<file path="src/rtl/mvm_sequencer.sv">
// mvm_sequencer: control sequencer for the matrix-vector multiply datapath.
// Reads ROWS matrix words plus one vector word over an Avalon-MM style read
// port, unpacks each word MSB byte first into the per-row FIFOs, then runs
// the MAC array for COLS cycles, waits DRAIN cycles and reports done.
// Optional: define MVM_SEQ_PERF_CNT_EN to add the perf_cycles busy counter.
module mvm_sequencer #(
   parameter int unsigned       ROWS      = 8,
   parameter int unsigned       COLS      = 8,
   parameter int unsigned       DW        = 8,
   parameter int unsigned       ADDR_W    = 32,
   parameter logic [ADDR_W-1:0] BASE_ADDR = '0,
   parameter int unsigned       DRAIN     = 2
) (
   input  logic                 clk,
   input  logic                 rst_n,
   input  logic                 start,
   output logic                 busy,
   output logic                 done,
   output logic [ADDR_W-1:0]    mem_address,
   output logic                 mem_read,
   input  logic [COLS*DW-1:0]   mem_readdata,
   input  logic                 mem_readdatavalid,
   input  logic                 mem_waitrequest,
   output logic [ROWS:0]        fifo_wr_en,
   output logic [DW-1:0]        fifo_wdata,
   input  logic [ROWS:0]        fifo_full,
   output logic                 fifo_rd_en,
   output logic                 mac_en,
   output logic                 mac_clr
`ifdef MVM_SEQ_PERF_CNT_EN
   ,
   output logic [31:0]          perf_cycles
`endif
);

   localparam int unsigned RW = $clog2(ROWS + 1);
   localparam int unsigned BW = (COLS > 1) ? $clog2(COLS) : 1;
   localparam int unsigned CW = (DRAIN > 1) ? $clog2(DRAIN) : 1;
   localparam logic [BW-1:0] LastByte = BW'(COLS - 1);
   localparam logic [CW-1:0] LastDrain = CW'(DRAIN - 1);

   typedef enum logic [2:0] {
      StIdle, StFillBuf, StFillFifo, StCalc, StWait, StDone
   } state_t;

   state_t                state;
   logic [RW-1:0]         row;
   logic [RW-1:0]         row_inc;
   logic [BW-1:0]         byte_cnt;
   logic [CW-1:0]         drain_cnt;
   logic [COLS*DW-1:0]    word_buf;
   logic                  accepted;
   logic                  accept_now;
   logic                  data_ok;

   assign row_inc    = row + 1'b1;
   assign accept_now = mem_read && !mem_waitrequest;
   // Valid only counts once our single request has been (or is being) accepted
   assign data_ok    = mem_readdatavalid && (accepted || accept_now);

   // Sequencer FSM with registered control outputs
   always_ff @(posedge clk or negedge rst_n) begin
      if (!rst_n) begin
         state       <= StIdle;
         row         <= '0;
         byte_cnt    <= '0;
         drain_cnt   <= '0;
         word_buf    <= '0;
         accepted    <= 1'b0;
         busy        <= 1'b0;
         done        <= 1'b0;
         mem_read    <= 1'b0;
         mem_address <= '0;
         fifo_rd_en  <= 1'b0;
         mac_en      <= 1'b0;
         mac_clr     <= 1'b0;
      end else begin
         mac_clr <= 1'b0;
         unique case (state)
            StIdle, StDone: begin
               if (start) begin
                  state       <= StFillBuf;
                  row         <= '0;
                  accepted    <= 1'b0;
                  mac_clr     <= 1'b1;
                  busy        <= 1'b1;
                  done        <= 1'b0;
                  mem_read    <= 1'b1;
                  mem_address <= BASE_ADDR;
               end
            end
            StFillBuf: begin
               if (accept_now) begin
                  mem_read <= 1'b0;
                  accepted <= 1'b1;
               end
               if (data_ok) begin
                  word_buf <= mem_readdata;
                  byte_cnt <= '0;
                  accepted <= 1'b0;
                  state    <= StFillFifo;
               end
            end
            StFillFifo: begin
               // The top byte of word_buf is always the next byte to push
               if (!fifo_full[row]) begin
                  word_buf <= word_buf << DW;
                  if (byte_cnt == LastByte) begin
                     byte_cnt <= '0;
                     if (row == RW'(ROWS)) begin
                        state      <= StCalc;
                        fifo_rd_en <= 1'b1;
                        mac_en     <= 1'b1;
                     end else begin
                        row         <= row_inc;
                        mem_read    <= 1'b1;
                        mem_address <= BASE_ADDR + ADDR_W'(row_inc);
                        state       <= StFillBuf;
                     end
                  end else begin
                     byte_cnt <= byte_cnt + 1'b1;
                  end
               end
            end
            StCalc: begin
               if (byte_cnt == LastByte) begin
                  byte_cnt   <= '0;
                  drain_cnt  <= '0;
                  fifo_rd_en <= 1'b0;
                  mac_en     <= 1'b0;
                  if (DRAIN == 0) begin
                     state <= StDone;
                     busy  <= 1'b0;
                     done  <= 1'b1;
                  end else begin
                     state <= StWait;
                  end
               end else begin
                  byte_cnt <= byte_cnt + 1'b1;
               end
            end
            StWait: begin
               if (drain_cnt == LastDrain) begin
                  state <= StDone;
                  busy  <= 1'b0;
                  done  <= 1'b1;
               end else begin
                  drain_cnt <= drain_cnt + 1'b1;
               end
            end
            default: state <= StIdle;
         endcase
      end
   end

   // FIFO push is gated by the full flag in the same cycle, so a stall never drops a byte
   always_comb begin
      fifo_wr_en = '0;
      fifo_wdata = '0;
      if (state == StFillFifo) begin
         fifo_wdata      = word_buf[COLS*DW-1 -: DW];
         fifo_wr_en[row] = !fifo_full[row];
      end
   end

`ifdef MVM_SEQ_PERF_CNT_EN
   // Busy-cycle counter: cleared on start accept, saturating, frozen once busy drops
   always_ff @(posedge clk or negedge rst_n) begin
      if (!rst_n) begin
         perf_cycles <= '0;
      end else if ((state == StIdle || state == StDone) && start) begin
         perf_cycles <= '0;
      end else if (busy && (perf_cycles != 32'hFFFF_FFFF)) begin
         perf_cycles <= perf_cycles + 32'd1;
      end
   end
`else
   // No performance counter in this build
`endif

endmodule

</file>
<file path="config.mk">
export PLATFORM = asap7
export DESIGN_NAME = mvm_sequencer
export DESIGN_NICKNAME = d
export VERILOG_FILES = /design/src/rtl/mvm_sequencer.sv
export SDC_FILE = /design/constraint.sdc
export NUM_CORES = 1
export LEC_CHECK = 0
export ABC_AREA = 1
export BUFFER_PORTS_ARGS = -buffer_cell BUFx4_ASAP7_75t_R
export CORE_ASPECT_RATIO = 0.6
export CORE_MARGIN = 1.5
export CORE_UTILIZATION = 25
export CORNER = TC
export CTS_CLUSTER_SIZE = 40
export DETAILED_ROUTE_END_ITERATION = 8
export PLACE_DENSITY_LB_ADDON = 0.3
export SLEW_MARGIN = 30
export SYNTH_ARGS = -nofsm -noshare
export SYNTH_HDL_FRONTEND = slang
export SYNTH_SLANG_ARGS = --single-unit
</file>
<file path="constraint.sdc">
# times in ps, capacitances in fF
create_clock -name clk -period 300 [get_ports clk]
set_input_delay 30 -clock clk [delete_from_list [all_inputs] [get_ports clk]]
set_output_delay 30 -clock clk [all_outputs]
set_load 2 [all_outputs]
</file>
==> results of run 1 <==
[how the worst max path moves through the flow]
| stage | end | slack, ps | depth (start not counted) |
|---|---|---|---|
| after global placement | fifo_wr_en[1] | -4 | 9 |
| after CTS | fifo_wr_en[7] | -42 | 10 |
| after global routing | fifo_wr_en[2] | -52 | 10 |
| after floorplan | fifo_wr_en[0] | -3 | 8 |
| final | word_buf[56] | -39 | 14 |
| after detailed placement | fifo_wr_en[5] | -3 | 9 |
[what timing repair did]
| action | CTS | global route |
|---|---|---|
| pin swaps | 33 | 16 |
| gates resized for setup | 40 | 32 |
| endpoints found under the setup margin | 33 | 92 |
| gates cloned | 4 | 8 |
| setup buffers | 11 | 8 |
| hold endpoints to repair | 11 | 3 |
| hold buffers | 1 | 3 |
[cell usage in the layout (no fill, tap or decap), types with 2 or more instances in the layout]
cell,instances
AO21x1,120
BUFx4,91
OAI21x1,83
DFFASRHQNx1,81
TIEHIx1,81
NOR2x1,67
NAND2x1,50
BUFx3,47
INVx1,37
TIELOx1,28
BUFx6f,26
AND2x2,14
BUFx8,9
BUFx12f,9
AND3x1,8
BUFx4f,8
NAND2x2,7
AOI21x1,7
NOR3x1,7
NAND3x1,7
BUFx2,7
INVx2,5
NOR2x2,2
INVx3,2
OR3x1,2
OA21x2,2
[sequential cells by signal, indices dropped and copies added, names as in the netlist]
name / count
busy: 1
mac_en: 1
mem_read: 1
mac_clr: 1
state: 3
drain_cnt: 1
done: 1
mem_address: 4
byte_cnt: 3
accepted: 1
word_buf: 64
[kinds of logic after synthesis]
logic type	Yosys count
AOI/OAI and AO/OA	213
buffers and inverters	110
other	2
and+or+nand+nor	166
DFF	81
[layout make-up]
type / instances / share of cell area, %
tie cells: 109 / 4.72
flip-flops and latches: 81 / 30.4
clock inverters: 2 / 0.159
repair buffers: 185 / 20.5
clock buffers: 13 / 1.98
well taps: 98 / 2.83
inverters: 44 / 2.06
multi-input cells: 380 / 37.3
[metal layers]
layer | wire length (µm) | GRT usage (%) | up-vias
M1 | - | - | 2215
M2 | 901 | 14.1 | 3144
M4 | 154 | 2.68 | 99
M3 | 799 | 9.11 | 249
M6 | 0 | 0 | 0
M5 | 109 | 2.13 | 0
M7 | 0 | 0 | -
[power groups by stage]
stage	clock, W	sequential [W]	combinational [W]
4_1_cts	0.000250	0.000612	0.00125
6_report	0.000244	0.000611	0.00134
3_5_place_dp	0	0.000621	0.00119
2_1_floorplan	0	0.000605	0.000981
3_3_place_gp	0	0.000621	0.00118
5_1_grt	0.000260	0.000621	0.00142
[worst max-delay path, delay by kind of cell (launching register included)]
| family | cells | cell delay (ps) |
|---|---|---|
| buffers and inverters | 7 | 148 |
| AND/OR/NAND/NOR | 3 | 48 |
| flip-flops | 1 | 61 |
| AO/OA/AOI/OAI | 4 | 57 |
[metrics by stage]
step                total power [W]  TNS [ps]  hold slack [ps]  utilization, %
global placement            0.00180      -112             57.7            31.6
CTS                         0.00211     -1900            0.567            33.4
finish                      0.00219     -2375          -0.0650            34.3
global route                0.00230     -3340            0.535            34.3
detailed placement          0.00181     -57.7             57.7            31.6
floorplan                   0.00159     -21.0             8.84               -
==> impl_metrics.py, run 1 <==
metrics = {
    "pwr": {
        "powerDensity_mw_per_mm2": 21700,
        "p_int_w": 0.00126,
        "switching_share_pct": 42.4,
        "p_leak_nw": 82.2,
        "peakVddDrop_v": 0.00727,
        "p_sw_w": 0.000932,
        "p_clk_share_pct": 11.1,
        "comb_power_share_pct": 61.1,
        "power_frac_seq_pct": 27.8,
    },
    "floorplanning": {
        "die_y_um": 16.4,
        "ios": 133,
        "rows": 49,
        "start_util_pct": 25.4,
        "dieArea_um2": 416,
        "die_w_um": 25.4,
        "core_region_area_um2": 295,
    },
    "critical_path": {
        "end_kind": "register",
        "cp_slowest_cell": "DFFASRHQNx1",
        "crit_chain": "BUFx6f, INVx5, NAND2x1, AOI21x1, OAI21x1, INVx1, BUFx3, BUFx3, OAI21x1, BUFx3, NAND2x2, BUFx6f, NAND2x1, OAI21x1",
        "crit_arrival_ps": 377,
        "critPathKind": "register to register",
        "crit_start": "mem_address[0]",
        "reg2reg_slack_ps": -39,
        "critPathLaunchType": "register",
        "crit_fanout": 7,
        "slowest_delay_ps": 61,
        "rr_worst_depth": 14,
        "reg2reg_to": "word_buf[56]",
        "required_ps": 338,
        "timing.rr.start": "mem_address[0]",
    },
    "place": {
        "numPortBuffers": 104,
        "dp_hpwl_um": 1390,
        "place.gp.congestion": 0.541,
        "place_area_um2": 93.4,
        "dp.cells": 863,
        "dp_slack_ps": -2.53,
    },
    "synth": {
        "synth.area.top_cells": "DFFASRHQNx1, AO21x1, OAI21x1",
        "synth-seq-area-share_pct": 40.9,
        "synthFlopType": "DFFASRHQNx1",
        "synth_xor_area_share_pct": 0,
        "netlist_area_um2": 75.0,
        "synth_comb_area_leader": "compound AO/OA/AOI/OAI gates",
        "netlist_top_cells_count": "AO21x1, OAI21x1, DFFASRHQNx1",
        "synth_fa_ha_area_share_pct": 0,
        "yosysUniqueCellTypes": 24,
        "synth_warnings": 1,
        "ys_ff_latch": 81,
        "synth_top_area_share_pct": 40.9,
        "synth.most_common_cell": "AO21x1",
        "synth-async-reset-ratio_pct": 100,
        "yosysTopAreaCell": "DFFASRHQNx1",
        "synthSimpleGateAreaFrac_pct": 21.0,
        "postSynthAreaPerCell_um2": 0.131,
        "syn_inst": 572,
        "synth-compound-area-share_pct": 28.4,
    },
    "sta": {
        "setup-violations-final": 84,
        "relSlewSlack_pct": 39.4,
        "grt_setup_unrepaired": "true",
        "drv_slew": 0,
        "layout_setup_ws_ps": -39.3,
        "tightest_slew_ps": 194,
        "period_needed_ps": 339,
        "fmax_mhz": 2950,
        "finClkSkew_ps": 4.24,
        "post-route-period-util_pct": 113,
        "hold_violations": 2,
        "fin_hold_ws_ps": -0.0650,
    },
    "finish": {
        "diodes": 0,
        "nets": 888,
        "drive_gt1_share_pct": 28.9,
        "area_growth_syn_to_layout_pct": 34.8,
        "multi_input_area_um2": 37.8,
        "fillers": 1455,
        "instances_no_fill": 912,
        "final_area_um2": 101,
        "regArea_um2": 30.7,
    },
    "worst_hold_path": {
        "hp-class": "input port to asynchronous set/reset pin",
    },
    "detailed_routing": {
        "route.detailed.drc": 0,
        "routedWlPerCell_um": 2.15,
        "vias": 5707,
        "postRouteAntennaNets": 0,
        "vias_per_cell": 6.26,
        "drt-total-wl_um": 1960,
        "drtIter0Drc": 110,
        "first_pass_iters": 3,
    },
    "grt": {
        "grt_pass1_vias": 5320,
        "grt.total_usage_pct": 5.66,
        "overflow": 0,
        "grt_pass1_wl_um": 2910,
        "grt_max_degree": 57,
    },
    "clock_network": {
        "cts_buffer_depth": 2,
        "clkSlewWorstSetupHoldPaths_ps": 17,
        "htreeDepth": 3,
        "cts_buffers": 9,
        "tritoncts": "built",
        "clock_latency_ps": 57,
        "cts-root-buf": "BUFx8",
        "clock-sinks": 81,
    },
    "status": {
        "status": "complete, but fails checks",
        "violations": "hold timing, setup timing",
    },
    "flow_run": {
        "cap_violations": 0,
    },
}
Power figures use the tool's default switching activity.
==> inputs of run 2 (changes only) <==
- clock period: 300 -> 440 ps (I/O delays scaled with it)
==> run 2 against run 1 <==
  * The flow finishes with violations (setup timing)
  * Core utilization down 2.6 points
  * Wire length down 6.1%
  * Sequential power down 32%
  * Clock-buffer cell count down 1
  * Non-clock buffer count down 63
  * Critical path depth down 8
  * Die area unchanged
  * Combinational power down 43%
  * Clock skew down 1.1 ps
  * Setup slack better by 33 ps
  * Sequential cell count unchanged
  * Cell count down 6.9%
==> impl_metrics.py, run 2 (synthesized netlist as in run 1, its figures left out) <==
metrics = {
    "status": {
        "status": "complete, but fails checks",
        "violations": "setup timing",
    },
    "floorplanning": {
        "die_y_um": 16.4,
        "core_region_area_um2": 295,
        "start_util_pct": 25.4,
        "die_w_um": 25.4,
        "ios": 133,
        "dieArea_um2": 416,
        "rows": 49,
    },
    "sta": {
        "fin_hold_ws_ps": 9.06,
        "hold_violations": 0,
        "finClkSkew_ps": 3.12,
        "tightest_slew_ps": 274,
        "drv_slew": 0,
        "period_needed_ps": 446,
        "relSlewSlack_pct": 14.3,
        "setup-violations-final": 7,
        "layout_setup_ws_ps": -5.89,
        "fmax_mhz": 2240,
        "post-route-period-util_pct": 101,
    },
    "detailed_routing": {
        "route.detailed.drc": 0,
        "routedWlPerCell_um": 2.17,
        "vias": 5457,
        "drtIter0Drc": 146,
        "postRouteAntennaNets": 0,
        "drt-total-wl_um": 1840,
        "first_pass_iters": 3,
        "vias_per_cell": 6.43,
    },
    "grt": {
        "grt_pass1_wl_um": 2820,
        "grt_pass1_vias": 5101,
        "overflow": 0,
        "grt.total_usage_pct": 5.43,
        "grt_max_degree": 119,
    },
    "critical_path": {
        "critPathLaunchType": "register",
        "end_kind": "primary output",
        "required_ps": 396,
        "crit_fanout": 118,
        "crit_arrival_ps": 402,
        "critPathKind": "register to primary output",
    },
    "finish": {
        "fillers": 1427,
        "final_cell_mix": "AO21x1, BUFx4, OAI21x1, DFFASRHQNx1, TIEHIx1",
        "layout_commonest_cell": "AO21x1",
        "largest_reg_flops": 64,
        "drive_gt1_share_pct": 22.1,
        "nets": 824,
        "diodes": 0,
        "top_regs": "word_buf x64, mem_address x4",
        "area_growth_syn_to_layout_pct": 24.6,
        "largest-register": "word_buf",
    },
    "clock_network": {
        "clkSlewWorstSetupHoldPaths_ps": 17,
        "cts_buffer_depth": 2,
        "cts_buffers": 9,
        "clock-sinks": 81,
        "htreeDepth": 3,
        "tritoncts": "built",
        "clock_latency_ps": 55,
        "cts-root-buf": "BUFx8",
    },
    "worst_hold_path": {
        "hp-class": "input port to asynchronous set/reset pin",
    },
    "place": {
        "place.gp.congestion": 0.550,
        "dp_slack_ps": 58.5,
        "dp_hpwl_um": 1350,
        "numPortBuffers": 104,
    },
    "pwr": {
        "p_leak_nw": 66.6,
        "power_w": 0.00136,
        "peakVddDrop_v": 0.00457,
        "powerDensity_mw_per_mm2": 14500,
    },
    "flow_run": {
        "cap_violations": 0,
    },
}
[run 2: cell count changes in the layout (fill, tap and decap cells not counted), moves of 4 or more]
cell,delta
BUFx6f,-22
BUFx3,-37
BUFx12f,-9
BUFx2,-4
AND2x4,+6
AND2x2,-6
NAND2x2,-4
BUFx4,+13
BUFx4f,-8
[run 2: path summary, 6_finish.rpt]
path,from,endpoint,depth (start not counted),slack [ps]
max in group asynchronous,rst_n,mem_address[3],3,360
min reg2reg,done,done,1,58
min in group clk,mem_readdata[5],word_buf[5],3,18
min,rst_n,mac_clr,2,9
max reg2reg,mem_address[0],word_buf[40],8,58
max,state[1],fifo_wdata[1],6,-6
[run 2: cell type report]
type	count	area (µm²)	share of cell area, %
Multi-Input combinational cell	379	37.6	40.2
Sequential cell	81	30.7	32.9
Clock buffer	12	1.92	2.06
Clock inverter	4	0.321	0.343
Timing Repair Buffer	122	13.2	14.1
Tie cell	109	4.77	5.10
Tap cell	98	2.86	3.06
Inverter	44	2.06	2.20
[run 2: per-layer routing]
| metal | global-route usage (%) | wire (µm) |
|---|---|---|
| M7 | 0 | 0 |
| M6 | 0 | 0 |
| M5 | 1.61 | 87 |
| M4 | 2.83 | 183 |
| M3 | 8.95 | 753 |
| M2 | 13.4 | 820 |
[run 2: timing repair]
action | 4_1_cts | 5_1_grt
resized for setup | 1 | 11
setup buffers | 0 | 4
endpoints found under the setup margin | 8 | 12
gates cloned | 0 | 0
endpoints found under the hold margin | 0 | 13
pin swaps | 0 | 2
hold buffers | 0 | 1
[run 2: critical path, cell delays in order (launching register included)]
cell and delay [ps]:
DFFASRHQNx1 67, INVx2 23, NAND2x2 24, NOR2x2 21, BUFx16f 33, AND2x4 64, BUFx4 29
[run 2: through the flow]
step / cell area [µm²] / utilization (%) / instances / setup TNS (ps)
global placement: 89.4 / 30.3 / 826 / 0
CTS: 91.6 / 31.1 / 842 / 0
global route: 93.5 / 31.7 / 849 / -2.50
finish: 93.5 / 31.7 / 849 / -18.5
detailed placement: 89.4 / 30.3 / 826 / 0
floorplan: 79.7 / - / 679 / 0
[run 2: where the power goes]
group	total, W	internal, W	switching [W]
Combinational	0.000769	0.000305	0.000464
Sequential	0.000416	0.000361	0.0000547
Clock	0.000170	0.0000874	0.0000826
==> inputs of run 3 (changes only) <==
- HOLD_SLACK_MARGIN: not set -> 10.0
- RECOVER_POWER: not set -> 50
==> run 3 against run 2 <==
  * The run still ends with setup timing unresolved
  * Sequential cell count unchanged
  * Global-route usage unchanged
  * Cell area decreased by 0.61%
  * Die area unchanged
  * Power decreased by 0.16%
  * Clock skew about the same
  * First-iteration DRC count increased by 38%
  * Clock-buffer cell count unchanged
  * Setup slack got worse by 4.2 ps
  * Register-to-register slack got worse by 6 ps
  * Sequential share of layout area increased by 0.20 points
  * Largest power group unchanged
  * Highest routed layer unchanged
==> impl_metrics.py, run 3 (synthesized netlist as in run 1, its figures left out) <==
metrics = {
    "finish": {
        "final_area_um2": 92.9,
        "instances_no_fill": 850,
        "diodes": 0,
        "area_growth_syn_to_layout_pct": 23.9,
        "drive_gt1_share_pct": 21.9,
        "final_cell_mix": "AO21x1, BUFx4, OAI21x1, DFFASRHQNx1, TIEHIx1",
        "layout_commonest_cell": "AO21x1",
        "largest_reg_flops": 64,
        "nets": 825,
        "top_regs": "word_buf x64, mem_address x4",
        "largest-register": "word_buf",
    },
    "clock_network": {
        "cts_buffer_depth": 2,
        "tritoncts": "built",
        "htreeDepth": 3,
        "clock_latency_ps": 55,
        "clkSlewWorstSetupHoldPaths_ps": 17,
        "cts_buffers": 9,
        "clock-sinks": 81,
        "cts-root-buf": "BUFx8",
    },
    "pwr": {
        "peakVddDrop_v": 0.00457,
        "p_clk_share_pct": 12.6,
        "p_leak_nw": 65.5,
        "switching_share_pct": 44.4,
        "power_w": 0.00135,
        "p_sw_w": 0.000601,
        "power_frac_seq_pct": 30.7,
        "comb_power_share_pct": 56.7,
        "p_int_w": 0.000752,
        "powerDensity_mw_per_mm2": 14600,
    },
    "critical_path": {
        "reg2reg_to": "word_buf[40]",
        "reg2reg_slack_ps": 52,
        "critPathLaunchType": "register",
        "required_ps": 396,
        "critPathKind": "register to primary output",
        "rr_worst_depth": 8,
        "timing.rr.start": "mem_address[3]",
        "crit_fanout": 118,
        "end_kind": "primary output",
        "crit_arrival_ps": 406,
    },
    "place": {
        "dp_hpwl_um": 1350,
        "place.gp.congestion": 0.550,
        "numPortBuffers": 104,
        "place_area_um2": 89.4,
        "dp.cells": 826,
    },
    "floorplanning": {
        "rows": 49,
        "start_util_pct": 25.4,
        "die_y_um": 16.4,
        "die_w_um": 25.4,
        "core_region_area_um2": 295,
        "dieArea_um2": 416,
        "ios": 133,
    },
    "detailed_routing": {
        "postRouteAntennaNets": 0,
        "drtIter0Drc": 202,
        "first_pass_iters": 3,
        "vias": 5482,
        "drt-total-wl_um": 1860,
        "route.detailed.drc": 0,
        "routedWlPerCell_um": 2.18,
        "vias_per_cell": 6.45,
    },
    "sta": {
        "finClkSkew_ps": 3.10,
        "period_needed_ps": 450,
        "layout_setup_ws_ps": -10.1,
        "relSlewSlack_pct": 11.9,
        "hold_violations": 0,
        "setup-violations-final": 7,
        "drv_slew": 0,
        "post-route-period-util_pct": 102,
        "tightest_slew_ps": 282,
        "fin_hold_ws_ps": 18.1,
        "fmax_mhz": 2220,
    },
    "flow_run": {
        "cap_violations": 0,
    },
    "worst_hold_path": {
        "hp-class": "input port to register",
        "hp-start": "mem_readdata[5]",
        "hold_depth": 3,
        "worstHoldEndpoint": "word_buf[5]",
    },
    "grt": {
        "grt_pass1_wl_um": 2820,
        "overflow": 0,
        "grt_pass1_vias": 5101,
        "grt.total_usage_pct": 5.43,
        "grt_max_degree": 119,
    },
    "status": {
        "status": "complete, but fails checks",
        "violations": "setup timing",
    },
}
run 3: changes by cell type in the layout (fill, tap and decap cells not counted):
cell	previous run	this run
INVx2	5	3
INVx1	38	40
BUFx24	1	0
BUFx16f	2	1
BUFx2	3	6
run 3: cell type report:
| type | count | area [µm²] |
|---|---|---|
| Inverter | 44 | 2.03 |
| Multi-Input combinational cell | 379 | 37.6 |
| Tap cell | 98 | 2.86 |
| Clock buffer | 12 | 1.92 |
| Tie cell | 109 | 4.77 |
| Fill cell | 1431 | 202 |
| Clock inverter | 4 | 0.321 |
| Sequential cell | 81 | 30.7 |
| Timing Repair Buffer | 123 | 12.7 |
run 3: metal layers:
metal  wire (µm)  up-vias  global-route usage [%]
M4           180       90                    2.83
M1             -     2090                       -
M7             0        -                       0
M3           760      271                    8.95
M5            88        0                    1.61
M2           828     3031                    13.4
M6             0        0                       0
run 3: power groups by stage:
stage | logic (W) | clock network [W] | registers, W
after floorplan | 0.000658 | 0 | 0.000412
after global placement | 0.000750 | 0 | 0.000422
after detailed placement | 0.000752 | 0 | 0.000422
after CTS | 0.000755 | 0.000174 | 0.000417
after global routing | 0.000810 | 0.000181 | 0.000423
final | 0.000767 | 0.000170 | 0.000416
run 3: critical path, cell delays in order (launching register included):
cell and delay (ps):
DFFASRHQNx1 67, INVx2 23, NAND2x2 24, NOR2x2 21, BUFx16f 33, AND2x4 65
BUFx4 29
run 3: through the flow:
step           setup TNS (ps)  worst slack [ps]  util (%)
2_1_floorplan               0              97.8         -
3_3_place_gp                0              65.6      30.3
3_5_place_dp                0              58.5      30.3
4_1_cts                     0              4.71      31.1
5_1_grt                 -2.50             -2.50      31.5
6_report                -47.5             -10.1      31.5
run 3: timing repair:
item | 4_1_cts | 5_1_grt
setup endpoints to repair | 8 | 12
hold buffers | 0 | 2
gates resized for setup | 1 | 11
hold endpoints to repair | 0 | 13
pin swaps | 0 | 2
setup buffers | 0 | 4
run 3: worst max path at each step:
stage | to | slack [ps] | startpoint | cells past startpoint
3_3_place_gp | fifo_wdata[1] | 66 | state[1] | 6
5_1_grt | fifo_wdata[1] | -2 | state[1] | 6
3_5_place_dp | fifo_wr_en[2] | 59 | state[1] | 8
6_report | fifo_wdata[1] | -10 | state[1] | 6
4_1_cts | fifo_wdata[2] | 5 | state[1] | 6
2_1_floorplan | fifo_wr_en[0] | 98 | state[1] | 8
